**src/rtl/imem_loader_pkg.sv**
```systemverilog
// Shared types and helpers for the instruction-memory boot loader.
// Latency: n/a (types, constants and a combinational packing function).
// Backpressure: n/a.
package imem_loader_pkg;

  typedef enum logic [2:0] {
    IDLE,
    HDR_HI,
    HDR_LO,
    WORD,
    WRITE,
    CSUM,
    DONE,
    ERR
  } state_t;

  localparam int HDR_BYTES      = 2;
  localparam int BYTES_PER_WORD = 4;

  // Big-endian word assembly: b0 arrived first and lands in bits [31:24].
  function automatic logic [31:0] pack_be(input logic [7:0] b0,
                                          input logic [7:0] b1,
                                          input logic [7:0] b2,
                                          input logic [7:0] b3);
    return {b0, b1, b2, b3};
  endfunction

endpackage

```
**src/rtl/imem_boot_loader_packer.sv**
```systemverilog
// Collects four stream bytes into one big-endian 32-bit instruction word.
// Latency: word valid the cycle after the 4th shift; full flags that cycle.
// Backpressure: none internally; shifts only when the parent enables it.
module byte_packer
  import imem_loader_pkg::*;
(
  input  logic        clk,
  input  logic        rst_n,
  input  logic        clr,
  input  logic        shift_en,
  input  logic [7:0]  byte_in,
  output logic [1:0]  idx,
  output logic        full,
  output logic [31:0] word
);

  logic [7:0] bytes_q [BYTES_PER_WORD];

  // Shift bytes toward slot 0 so the oldest byte ends up as the MSB.
  always_ff @(posedge clk or negedge rst_n) begin
    if (!rst_n) begin
      idx  <= 2'd0;
      full <= 1'b0;
      for (int i = 0; i < BYTES_PER_WORD; i++) bytes_q[i] <= 8'h00;
    end else if (clr) begin
      idx  <= 2'd0;
      full <= 1'b0;
    end else if (shift_en) begin
      for (int i = 0; i < BYTES_PER_WORD - 1; i++) bytes_q[i] <= bytes_q[i+1];
      bytes_q[BYTES_PER_WORD-1] <= byte_in;
      idx <= idx + 2'd1;
      if (idx == 2'd3) full <= 1'b1;
    end
  end

  assign word = pack_be(bytes_q[0], bytes_q[1], bytes_q[2], bytes_q[3]);

endmodule

```
**src/rtl/imem_boot_loader.sv**
```systemverilog
// Streams a length-prefixed program image into imem and holds the core until done.
// Latency: 2 header transfers, then 5 cycles minimum per word (4 bytes + 1 write).
// Backpressure: in_ready low outside load states and during WRITE; in_valid gaps stall.
// Optional trailing XOR checksum byte: define IMEM_LOADER_CHECKSUM_EN.
module imem_boot_loader
  import imem_loader_pkg::*;
#(
  parameter int IMEM_WORDS = 64,
  parameter int ADDR_W     = 8
) (
  input  logic              clk,
  input  logic              rst_n,
  input  logic              start,
  input  logic              in_valid,
  input  logic [7:0]        in_data,
  output logic              in_ready,
  output logic              imem_we,
  output logic [ADDR_W-1:0] imem_addr,
  output logic [31:0]       imem_wdata,
  output logic              cpu_hold,
  output logic              busy,
  output logic              done,
  output logic              error,
  output logic [15:0]       words_loaded
);

  state_t                 state, state_nxt;
  logic [8*HDR_BYTES-1:0] n_words;
  logic [8*HDR_BYTES-1:0] hdr_n;
  logic                   xfer;
  logic                   start_load;
  logic                   last_word;
  logic                   pk_clr;
  logic                   pk_shift;
  logic                   pk_full;
  logic [1:0]             pk_idx;
`ifdef IMEM_LOADER_CHECKSUM_EN
  logic [7:0]             csum;
`endif

  assign xfer       = in_valid && in_ready;
  assign start_load = start && (state == IDLE || state == DONE || state == ERR);
  assign hdr_n      = {n_words[15:8], in_data};
  assign last_word  = (words_loaded + 16'd1) == n_words;
  assign pk_shift   = xfer && (state == WORD);

  byte_packer u_packer (
    .clk      (clk),
    .rst_n    (rst_n),
    .clr      (pk_clr),
    .shift_en (pk_shift),
    .byte_in  (in_data),
    .idx      (pk_idx),
    .full     (pk_full),
    .word     (imem_wdata)
  );

  // State register.
  always_ff @(posedge clk or negedge rst_n) begin
    if (!rst_n) state <= IDLE;
    else        state <= state_nxt;
  end

  // Next-state and per-state outputs; a new load may start from IDLE, DONE or ERR.
  always_comb begin
    state_nxt = state;
    in_ready  = 1'b0;
    busy      = 1'b0;
    done      = 1'b0;
    error     = 1'b0;
    cpu_hold  = 1'b1;
    imem_we   = 1'b0;
    pk_clr    = start_load;
    if (start_load) state_nxt = HDR_HI;
    case (state)
      IDLE: ;
      HDR_HI: begin
        in_ready = 1'b1;
        busy     = 1'b1;
        if (xfer) state_nxt = HDR_LO;
      end
      HDR_LO: begin
        in_ready = 1'b1;
        busy     = 1'b1;
        if (xfer) begin
          if (hdr_n == '0)
`ifdef IMEM_LOADER_CHECKSUM_EN
            state_nxt = CSUM;
`else
            state_nxt = DONE;
`endif
          else if (hdr_n > (8*HDR_BYTES)'(IMEM_WORDS)) state_nxt = ERR;
          else                                           state_nxt = WORD;
        end
      end
      WORD: begin
        in_ready = 1'b1;
        busy     = 1'b1;
        if (xfer && pk_idx == 2'd3) state_nxt = WRITE;
      end
      WRITE: begin
        busy    = 1'b1;
        imem_we = pk_full;
        pk_clr  = 1'b1;
        if (last_word)
`ifdef IMEM_LOADER_CHECKSUM_EN
          state_nxt = CSUM;
`else
          state_nxt = DONE;
`endif
        else
          state_nxt = WORD;
      end
`ifdef IMEM_LOADER_CHECKSUM_EN
      CSUM: begin
        in_ready = 1'b1;
        busy     = 1'b1;
        if (xfer) state_nxt = (in_data == csum) ? DONE : ERR;
      end
`endif
      DONE: begin
        done     = 1'b1;
        cpu_hold = 1'b0;
      end
      ERR: begin
        error = 1'b1;
      end
      default: state_nxt = IDLE;
    endcase
  end

  // Header latch, write address and word count; cleared when a load starts.
  always_ff @(posedge clk or negedge rst_n) begin
    if (!rst_n) begin
      n_words      <= '0;
      imem_addr    <= '0;
      words_loaded <= 16'd0;
    end else begin
      if (start_load) begin
        imem_addr    <= '0;
        words_loaded <= 16'd0;
      end
      if (state == HDR_HI && xfer) n_words[15:8] <= in_data;
      if (state == HDR_LO && xfer) n_words[7:0]  <= in_data;
      if (state == WRITE) begin
        imem_addr    <= imem_addr + ADDR_W'(BYTES_PER_WORD);
        words_loaded <= words_loaded + 16'd1;
      end
    end
  end

`ifdef IMEM_LOADER_CHECKSUM_EN
  // Running XOR over every header and body byte; the check byte itself is excluded.
  always_ff @(posedge clk or negedge rst_n) begin
    if (!rst_n)                     csum <= 8'h00;
    else if (start_load)            csum <= 8'h00;
    else if (xfer && state != CSUM) csum <= csum ^ in_data;
  end
`endif

endmodule

```
**config.mk**
```make
export PLATFORM = ihp-sg13g2
export DESIGN_NAME = imem_boot_loader
export DESIGN_NICKNAME = d
export VERILOG_FILES = /design/src/rtl/imem_loader_pkg.sv /design/src/rtl/imem_boot_loader_packer.sv /design/src/rtl/imem_boot_loader.sv
export SDC_FILE = /design/constraint.sdc
export NUM_CORES = 1
export LEC_CHECK = 0
export BUFFER_PORTS_ARGS = -buffer_cell sg13g2_buf_2
export CAP_MARGIN = 20
export CORE_MARGIN = 20
export CORE_UTILIZATION = 50
export CTS_CLUSTER_SIZE = 6
export DETAILED_ROUTE_END_ITERATION = 12
export PLACE_DENSITY = 0.74
export SYNTH_ARGS = -nofsm -noshare
export SYNTH_HDL_FRONTEND = slang
export SYNTH_SLANG_ARGS = --single-unit
```
**constraint.sdc**
```tcl
create_clock -name clk -period 1.37 [get_ports clk]
set_input_delay 0 -clock clk [delete_from_list [all_inputs] [get_ports clk]]
set_output_delay 0 -clock clk [all_outputs]
set_load 0.01 [all_outputs]
```
==> flow_summary.yaml, run 1 <==
clocking:
  cts_tree: "done"
  clk_latency_ns: 0.33
  cts_max_path_buffers: 2
  root_buffer: "buf_4"
  cts-buffers-inserted: 17
  clock-sinks: 76
  ctsHtreeMaxLevel: 4
  clkTransAtPathRegs_ns: 0.03
global_routing:
  grt_use_total_pct: 7.61
  grt_first_pass_wirelength_um: 21100
  grt_max_degree: 17
  grt_overflow_total: 0
  first_global_vias: 3158
  antenna_found_initial: 0
final_layout:
  area_growth_pct: 23.0
  drive_above_1_share_pct: 21.4
  antenna_cells: 0
  final_cells: 515
  layout.nets: 514
  final_util_pct: 64.2
critical_path:
  crit-reg2reg-launch: "words_loaded[0]"
  crit_path_end_kind: "flop"
  cp_data_required_time_ns: 1.58
  cp.arrival_ns: 1.51
  r2r_setup_slack_ns: 0.07
  cp_cell_sequence: "nand3_1, or2_1, nor4_2, mux2_2, and3_1, a22oi_1"
  startpoint_type: "flop"
  rr_endpoint: "state[0]"
  crit_end: "state[0]"
  crit_slowest_cell: "or2_1"
  critPathMaxFanout: 7
  r2r_cells: 6
  critPathMaxStageDelay_ns: 0.25
  setup.worst_path.start: "words_loaded[0]"
  path_class: "flop to flop"
power:
  p_leak_nw: 359
  pwr_density_cell_nw_per_um2: 1010
  ir_drop_uv: 15100
drt:
  wl_um: 13600
  drcViolationCount: 0
  post_drt_wl_per_cell_um: 26.3
  vias: 3130
  viasPerCell: 6.08
  firstDrtPassIters: 4
  postRouteAntennaNets: 0
  first_iter_violations: 124
die:
  rows: 30
  num_io_pins: 74
  dieArea_um2: 24900
  core_um2: 13300
  die_h_um: 158
  start_util_pct: 52.2
  tap_cells: 0
  die_x_um: 158
timing:
  tightest_slew_ns: 0.386
  setup-tns-final_ns: 0
  setup_ws_ns: 0.0685
  clock_skew_ns: 0.00452
  hold_violations: 0
  drv_fanout: 1
  fin_crit_sh_pct: 95.0
  holdWs_ns: 0.0399
  drv_slew: 0
  slew_headroom_pct: 84.6
  fin_crit_ns: 1.30
  clock.fmax_mhz: 768
  setup_viol: 0
synthesis:
  synth.top_cell.area_share_pct: 53.5
  synth_cell_types: 31
  syn_inst: 366
  ys_seq_area_share_pct: 53.5
  yosysMostFrequentCell: "dfrbpq_1"
  ys_ff_latch: 76
  syn_area_per_cell_um2: 19.0
  synth_area_leaders: "dfrbpq_1 54%, mux2_1 13%, o21ai_1 4.8%"
  netlist.top_cell.by_area: "dfrbpq_1"
  synth_ff_type: "dfrbpq_1"
  syn_area_um2: 6960
  synth_common_cells: "76 x dfrbpq_1, 51 x mux2_1, 37 x o21ai_1"
  ys_warn_count: 1
place:
  detailed_place_hpwl_um: 10600
  globalplace.congestion: 0.494
  io_buffers: 71
  dp_cells: 471
  pre_cts_slack_ns: 0.0118
status:
  outcome: "finished with violations"
  violations: "fanout limit"
job:
  drv_cap: 0
worst_hold_path:
  hp-class: "input pin to asynchronous set/reset pin"
## worst min-delay path by stage
stage               startpoint      endpoint  slack (ns)  cells past startpoint
floorplan                rst_n  imem_addr[2]         0.1                      0
detailed placement  in_data[7]   n_words[15]        0.22                      2
CTS                      rst_n   n_words[15]        0.03                      2
finish                   rst_n    n_words[7]        0.04                      2
global route             rst_n   n_words[15]        0.04                      2
global placement    in_data[7]   n_words[15]        0.22                      2
## layout make-up
| type | count | area, um2 |
|---|---|---|
| sequential | 76 | 3730 |
| tie | 2 | 14.5 |
| clock buffer | 28 | 472 |
| timing repair buffer | 135 | 1210 |
| inverter | 9 | 50.8 |
| multi-input combinational | 261 | 3060 |
| fill | 644 | 4780 |
| clock inverter | 4 | 21.8 |
## layer usage
layer	part of all wire (%)	vias to the layer above	track usage [%]	wire length, um
Metal1	-	1635	-	-
Metal5	0	-	0	0
Metal4	2.6	0	0	359
Metal3	46	63	12.2	6270
Metal2	51	1432	19.1	6930
## critical path: cells and delay by family, from the launching register on
| family | cells | cell delay (ns) |
|---|---|---|
| AND/OR/NAND/NOR | 4 | 0.70 |
| multiplexers | 1 | 0.22 |
| flip-flops | 1 | 0.19 |
| AO/OA/AOI/OAI | 1 | 0.07 |
## kinds of logic (layout without fill, tap and decap cells)
| group | count (synthesis) | after routing | synth area share, % |
|---|---|---|---|
| AND/OR/NAND/NOR | 121 | 121 | 16.0 |
| flip-flops | 76 | 76 | 53.5 |
| AO/OA/AOI/OAI | 69 | 69 | 9.57 |
| multiplexers | 52 | 52 | 13.6 |
| buffers and inverters | 28 | 176 | 3.26 |
| XOR/XNOR | 19 | 19 | 3.96 |
| other | 1 | 2 | 0.104 |
## timing repair
action | CTS | global route
pin swaps | 0 | 5
setup buffers | 0 | 2
endpoints found under the hold margin | 26 | 0
gates resized for setup | 1 | 10
endpoints found under the setup margin | 1 | 18
hold buffers | 10 | 0
## layout by cell type, fill, tap and decap left out, drive strengths merged, types with 4 or more instances in the layout
cell type    instances
xnor2               13
nand3               14
nor3                11
nand2b              10
o21ai               37
mux2                52
dfrbpq              76
inv                 13
or2                  5
a21oi               23
dlygate4sd3         10
nor2b                4
and2                12
buf                153
nand2               18
nand3b               5
nor4                 5
a221oi               5
nand4                4
and3                 6
nor2                24
xor2                 6
## through the flow
step	total power, mW	instance area, um2
after floorplan	6.13	6990
after global placement	6.96	7840
after detailed placement	7.04	7840
after CTS	8.66	8510
after global routing	9.06	8560
final	8.64	8560
## registers in the layout (all words and copies together) (netlist names)
| signal | flops |
|---|---|
| u_packer.full | 1 |
| n_words | 16 |
| state | 3 |
| u_packer.idx | 2 |
| imem_addr | 6 |
| u_packer.word | 32 |
| words_loaded | 16 |
## report_power, final
group	internal [mW]	total (mW)	switching, mW
registers	4.21	4.69	0.475
clock network	0.978	1.59	0.612
logic	1.30	2.37	1.06
total	6.49	8.64	2.15
Power figures use the tool's default switching activity.
==> run 2: changes to the inputs <==
--- a/config.mk
+++ b/config.mk
@@ -12,6 +12,7 @@
 export CTS_CLUSTER_SIZE = 6
 export DETAILED_ROUTE_END_ITERATION = 12
 export PLACE_DENSITY = 0.74
+export RECOVER_POWER = 100
 export SYNTH_ARGS = -nofsm -noshare
 export SYNTH_HDL_FRONTEND = slang
 export SYNTH_SLANG_ARGS = --single-unit
==> run 2 against run 1 <==
The run still ends with fanout limit unresolved. Wire length is essentially flat. Worst setup slack worse by 0.015 ns. Clock skew about the same. Sequential cell count is the same. Count of clock-buffer cells in the layout unchanged. Critical path depth stayed put. Cell count stayed put. Critical endpoint unchanged. Largest cell class unchanged.
==> flow_summary.yaml, run 2 (synthesized netlist as in run 1, its figures left out) <==
power:
  power_frac_seq_pct: 55.0
  clock_power_share_pct: 18.7
  ir_drop_uv: 17900
  p_leak_nw: 357
  p_total_mw: 8.51
  pwr_density_cell_nw_per_um2: 1010
  pwr-share-comb_pct: 26.3
  swShare_pct: 25.1
  cell_internal_pwr_mw: 6.38
  p_switching_mw: 2.14
timing:
  fin_crit_sh_pct: 96.1
  drv_slew: 0
  hold_violations: 0
  setup_viol: 0
  drv_fanout: 1
  clock_skew_ns: 0.00450
  slew_headroom_pct: 84.9
  clock.fmax_mhz: 760
  tightest_slew_ns: 0.380
  fin_crit_ns: 1.32
critical_path:
  cp.arrival_ns: 1.52
  rr_endpoint: "state[0]"
  crit-reg2reg-launch: "words_loaded[0]"
  crit_slowest_cell: "or2_1"
  crit_path_end_kind: "flop"
  setup.worst_path.start: "words_loaded[0]"
  cpLargestDelayFamily: "simple AND/OR/NAND/NOR gates"
  r2r_setup_slack_ns: 0.05
  path_class: "flop to flop"
  startpoint_type: "flop"
  critPathMaxStageDelay_ns: 0.25
  r2r_cells: 6
  cp_data_required_time_ns: 1.58
  critPathMaxFanout: 7
  cp_cell_sequence: "nand3_1, or2_1, nor4_2, mux2_2, and3_1, a22oi_1"
  path_buf_inv: 0
status:
  outcome: "finished with violations"
  violations: "fanout limit"
die:
  tap_cells: 0
  num_io_pins: 74
  rows: 30
  core_um2: 13300
  die_h_um: 158
  dieArea_um2: 24900
  start_util_pct: 52.2
  die_x_um: 158
clocking:
  clock-sinks: 76
  cts_max_path_buffers: 2
  ctsHtreeMaxLevel: 4
  clk_latency_ns: 0.33
  cts-buffers-inserted: 17
  root_buffer: "buf_4"
  cts_tree: "done"
  clkTransAtPathRegs_ns: 0.03
final_layout:
  final_cells: 515
  largest_reg_flops: 32
  layout_common_cells: "116 x buf_1, 72 x dfrbpq_1, 51 x mux2_1"
  area_growth_pct: 21.5
  antenna_cells: 0
  final_common_cell: "buf_1"
  final_util_pct: 63.4
  drive_above_1_share_pct: 10.1
  layout.nets: 514
global_routing:
  grt_first_pass_wirelength_um: 21100
  grt_max_degree: 17
  first_global_vias: 3158
  antenna_found_initial: 0
  grt_use_total_pct: 7.61
  grt_overflow_total: 0
drt:
  viasPerCell: 6.18
  postRouteAntennaNets: 0
  first_iter_violations: 148
  wl_um: 13500
  firstDrtPassIters: 4
  drcViolationCount: 0
  post_drt_wl_per_cell_um: 26.3
  vias: 3183
place:
  globalplace.congestion: 0.494
  detailed_place_hpwl_um: 10600
  dp_cells: 471
  io_buffers: 71
job:
  drv_cap: 0
worst_hold_path:
  hp-class: "input pin to asynchronous set/reset pin"
-- run 2: cell types whose count changed in the layout (fill, tap and decap cells not counted) --
cell and change:
buf_1 +58, buf_2 -58
-- run 2: worst max path at each step --
stage                           to  slack (ns)  depth (start not counted)
after detailed placement  state[0]        0.01                          6
after floorplan           state[0]       0.005                          8
after global routing      state[0]      -0.004                          6
after CTS                 state[0]        0.05                          6
final                     state[0]        0.05                          6
after global placement    state[0]        0.02                          6
-- run 2: area by class of cell --
type / count / area [um2]
multi-input cells: 261 / 3060
flip-flops and latches: 76 / 3730
clock buffers: 28 / 472
repair buffers: 135 / 1110
tie cells: 2 / 14.5
clock inverters: 4 / 21.8
fillers: 684 / 4880
inverters: 9 / 50.8
-- run 2: what timing repair did --
item | in CTS | in global routing
pin swaps | 0 | 5
hold buffers | 10 | 0
endpoints found under the setup margin | 1 | 18
resized for setup | 1 | 10
setup buffers | 0 | 2
endpoints found under the hold margin | 26 | 0
-- run 2: power by group through the flow --
stage / clock network, mW / registers (mW) / logic, mW
after CTS: 1.62 / 4.69 / 2.36
after global routing: 1.72 / 4.77 / 2.45
after global placement: 0 / 4.67 / 2.29
after floorplan: 0 / 4.69 / 1.44
after detailed placement: 0 / 4.70 / 2.34
final: 1.59 / 4.68 / 2.24
-- run 2: layer usage --
layer	up-vias	wire length (um)	track usage, %
Metal5	-	2	0
Metal4	2	279	0
Metal3	69	6270	12.2
Metal2	1475	7000	19.1
Metal1	1637	-	-
-- run 2: metrics by stage --
step	area, um2	hold slack, ns	TNS, ns	setup slack [ns]
final	8450	0.0990	0	0.0537
after floorplan	6990	0.0970	0	0.00472
after global routing	8450	0.101	-0.00384	-0.00384
after global placement	7840	0.220	0	0.0230
after detailed placement	7840	0.221	0	0.0118
after CTS	8510	0.0263	0	0.0535
==> run 3: changes to the inputs <==
--- a/config.mk
+++ b/config.mk
@@ -5,13 +5,14 @@
 export SDC_FILE = /design/constraint.sdc
 export NUM_CORES = 1
 export LEC_CHECK = 0
+export ABC_AREA = 1
 export BUFFER_PORTS_ARGS = -buffer_cell sg13g2_buf_2
 export CAP_MARGIN = 20
 export CORE_MARGIN = 20
-export CORE_UTILIZATION = 50
+export CORE_UTILIZATION = 45
 export CTS_CLUSTER_SIZE = 6
 export DETAILED_ROUTE_END_ITERATION = 12
-export PLACE_DENSITY = 0.74
+export PLACE_DENSITY = 0.68
 export RECOVER_POWER = 100
 export SYNTH_ARGS = -nofsm -noshare
 export SYNTH_HDL_FRONTEND = slang
==> run 3 against run 2 <==
The run ends with fanout limit, setup timing unresolved. Clock power about the same. Power shrank 6.4%. Clock skew shrank 0.0010 ns. Maximum frequency shrank 20%. Combinational power fell by 15%. Core utilization shrank 3.6 points. Global-route usage decreased by 0.36 points. Non-clock buffer count rose by 38. Count of clock-buffer cells in the layout did not move.
==> flow_summary.yaml, run 3 <==
status:
  outcome: "finished with violations"
  violations: "fanout limit, setup timing"
global_routing:
  grt_use_total_pct: 7.25
  grt_overflow_total: 0
  first_global_vias: 3401
  grt_max_degree: 17
  grt_first_pass_wirelength_um: 21600
  antenna_found_initial: 0
drt:
  drcViolationCount: 0
  wl_um: 13500
  first_iter_violations: 152
  wl_metal3_um: 5370
  wl_metal2_um: 7930
  viasPerCell: 5.51
  vias: 3356
  firstDrtPassIters: 4
  postRouteAntennaNets: 0
  post_drt_wl_per_cell_um: 22.1
  wl_metal4_um: 178
final_layout:
  layout.nets: 608
  final_area_um2: 8430
  antenna_cells: 0
  largest_reg_flops: 32
  seqCellArea_um2: 3730
  area_growth_pct: 27.9
  fillers: 795
  final_cells: 609
  drive_above_1_share_pct: 9.85
  final_util_pct: 59.7
  multiInputGateArea_um2: 2480
  final_common_cell: "buf_1"
  layout_common_cells: "147 x buf_1, 93 x nand2_1, 73 x dfrbpq_1"
critical_path:
  critPathMaxFanout: 4
  path_class: "flop to flop"
  startpoint_type: "flop"
  crit_path_end_kind: "flop"
  cp.arrival_ns: 1.87
  cp_data_required_time_ns: 1.59
die:
  dieArea_um2: 25900
  die_x_um: 161
  tap_cells: 0
  core_um2: 14100
  rows: 31
  num_io_pins: 74
  start_util_pct: 46.7
  die_h_um: 161
timing:
  drv_slew: 0
  clock.fmax_mhz: 606
  hold_violations: 0
  clock_skew_ns: 0.00348
  setup_ws_ns: -0.280
  setup_viol: 6
  rsz0062_at_grt: "yes"
  fin_crit_sh_pct: 120
  drv_fanout: 1
  fin_crit_ns: 1.65
  slew_headroom_pct: 90.2
  tightest_slew_ns: 0.245
synthesis:
  synth_ff_type: "dfrbpq_1"
  synth.top_cell.area_share_pct: 56.5
  syn_area_um2: 6600
  synthXorXnorAreaFrac_pct: 3.30
  yosysMostFrequentCell: "nand2_1"
  synth.mux.area_fraction_pct: 2.20
  synth_cell_types: 24
  synth_area_leaders: "dfrbpq_1 56%, nand2_1 11%, o21ai_1 7.0%"
  netlist.top_cell.by_area: "dfrbpq_1"
  synth_comb_area_leader: "simple AND/OR/NAND/NOR gates"
  ys_seq_area_share_pct: 56.5
  ys_ff_latch: 76
  synth_compound_area_share_pct: 10.1
  syn_inst: 416
  yosys.area_share.simple_pct: 21.7
  syn_area_per_cell_um2: 15.9
  synth_common_cells: "97 x nand2_1, 76 x dfrbpq_1, 56 x inv_1"
  ys_warn_count: 1
power:
  ir_drop_uv: 10700
  p_leak_nw: 396
  pwr_density_cell_nw_per_um2: 945
  p_total_mw: 7.97
clocking:
  ctsHtreeMaxLevel: 4
  cts-buffers-inserted: 17
  cts_tree: "done"
  clock-sinks: 76
  clk_latency_ns: 0.34
  root_buffer: "buf_4"
  cts_max_path_buffers: 2
  clkTransAtPathRegs_ns: 0.04
worst_hold_path:
  hp-class: "input pin to flop"
place:
  dp_cells: 558
  detailed_place_hpwl_um: 10400
  placed_area_um2: 7770
  globalplace.congestion: 0.511
  io_buffers: 71
job:
  drv_cap: 0
==> run 3: cell count changes in the layout (fill, tap and decap cells not counted), sizes merged, moves of 4 or more <==
cell	delta
nand2	+80
o21ai	+14
nand2b	-6
mux2	-44
buf	+37
nor3	+4
and2	-12
inv	+47
and3	-6
nand3b	-5
or2	-4
a21oi	-4
==> run 3: power breakdown <==
group | internal (mW) | switching (mW)
logic | 0.800 | 1.11
registers | 4.10 | 0.347
clock network | 0.979 | 0.630
==> run 3: final timing paths <==
path	cells after the start	slack, ns	endpoint	start
min reg2reg	2	0.30	u_packer.word[20]	u_packer.word[20]
min	4	0.23	n_words[15]	in_data[7]
max in group asynchronous	4	0.53	words_loaded[12]	rst_n
max	14	-0.28	state[0]	words_loaded[0]
max reg2reg	14	-0.28	state[0]	words_loaded[0]
min in group asynchronous	2	0.29	u_packer.word[15]	rst_n
==> run 3: final cells by class <==
class,instances,area share [%]
clock buffer,28,5.59
clock inverter,4,0.258
inverter,56,3.61
multi-input combinational,270,29.5
sequential,76,44.2
tie,2,0.172
timing repair buffer,173,16.7
==> run 3: through the flow <==
step	TNS (ns)	hold slack, ns	worst slack (ns)
finish	-0.830	0.233	-0.280
global route	-2.36	0.225	-0.437
CTS	-0.778	0.220	-0.266
detailed placement	-0.859	0.197	-0.295
global placement	-0.598	0.189	-0.220
floorplan	-0.328	0.0970	-0.175
==> run 3: logic make-up (layout without fill, tap and decap cells) <==
logic type / Yosys count / after routing
compound gates: 72 / 72
simple gates: 175 / 175
other cells: 1 / 2
buf+inv: 69 / 261
xor+xnor: 15 / 15
mux: 8 / 8
flops: 76 / 76
==> run 3: critical path, cell delays in order (launching register included) <==
cell and delay, ns:
dfrbpq_2 0.20, nand3_1 0.13, nor3_2 0.13, nand4_1 0.11, buf_2 0.11, nor3_2 0.12, nand4_1 0.18, nand2_1 0.09
nand2_1 0.06, nand2_1 0.04, nand3_1 0.09, nor2b_2 0.08, nand3_1 0.09, nand2_1 0.05, nand2_1 0.04
==> run 3: metal layers <==
layer	vias to the layer above	track usage, %	share of wire, %
Metal1	1779	-	-
Metal4	0	0.0175	1.3
Metal3	52	10.3	40
Metal5	-	0	0
Metal2	1525	19.9	59
==> run 3: repair_timing <==
item,4_1_cts,5_1_grt
gates resized for setup,4,11
gates cloned,0,0
hold endpoints to repair,31,0
pin swaps,7,6
hold buffers,11,0
setup buffers,7,1
endpoints found under the setup margin,7,18
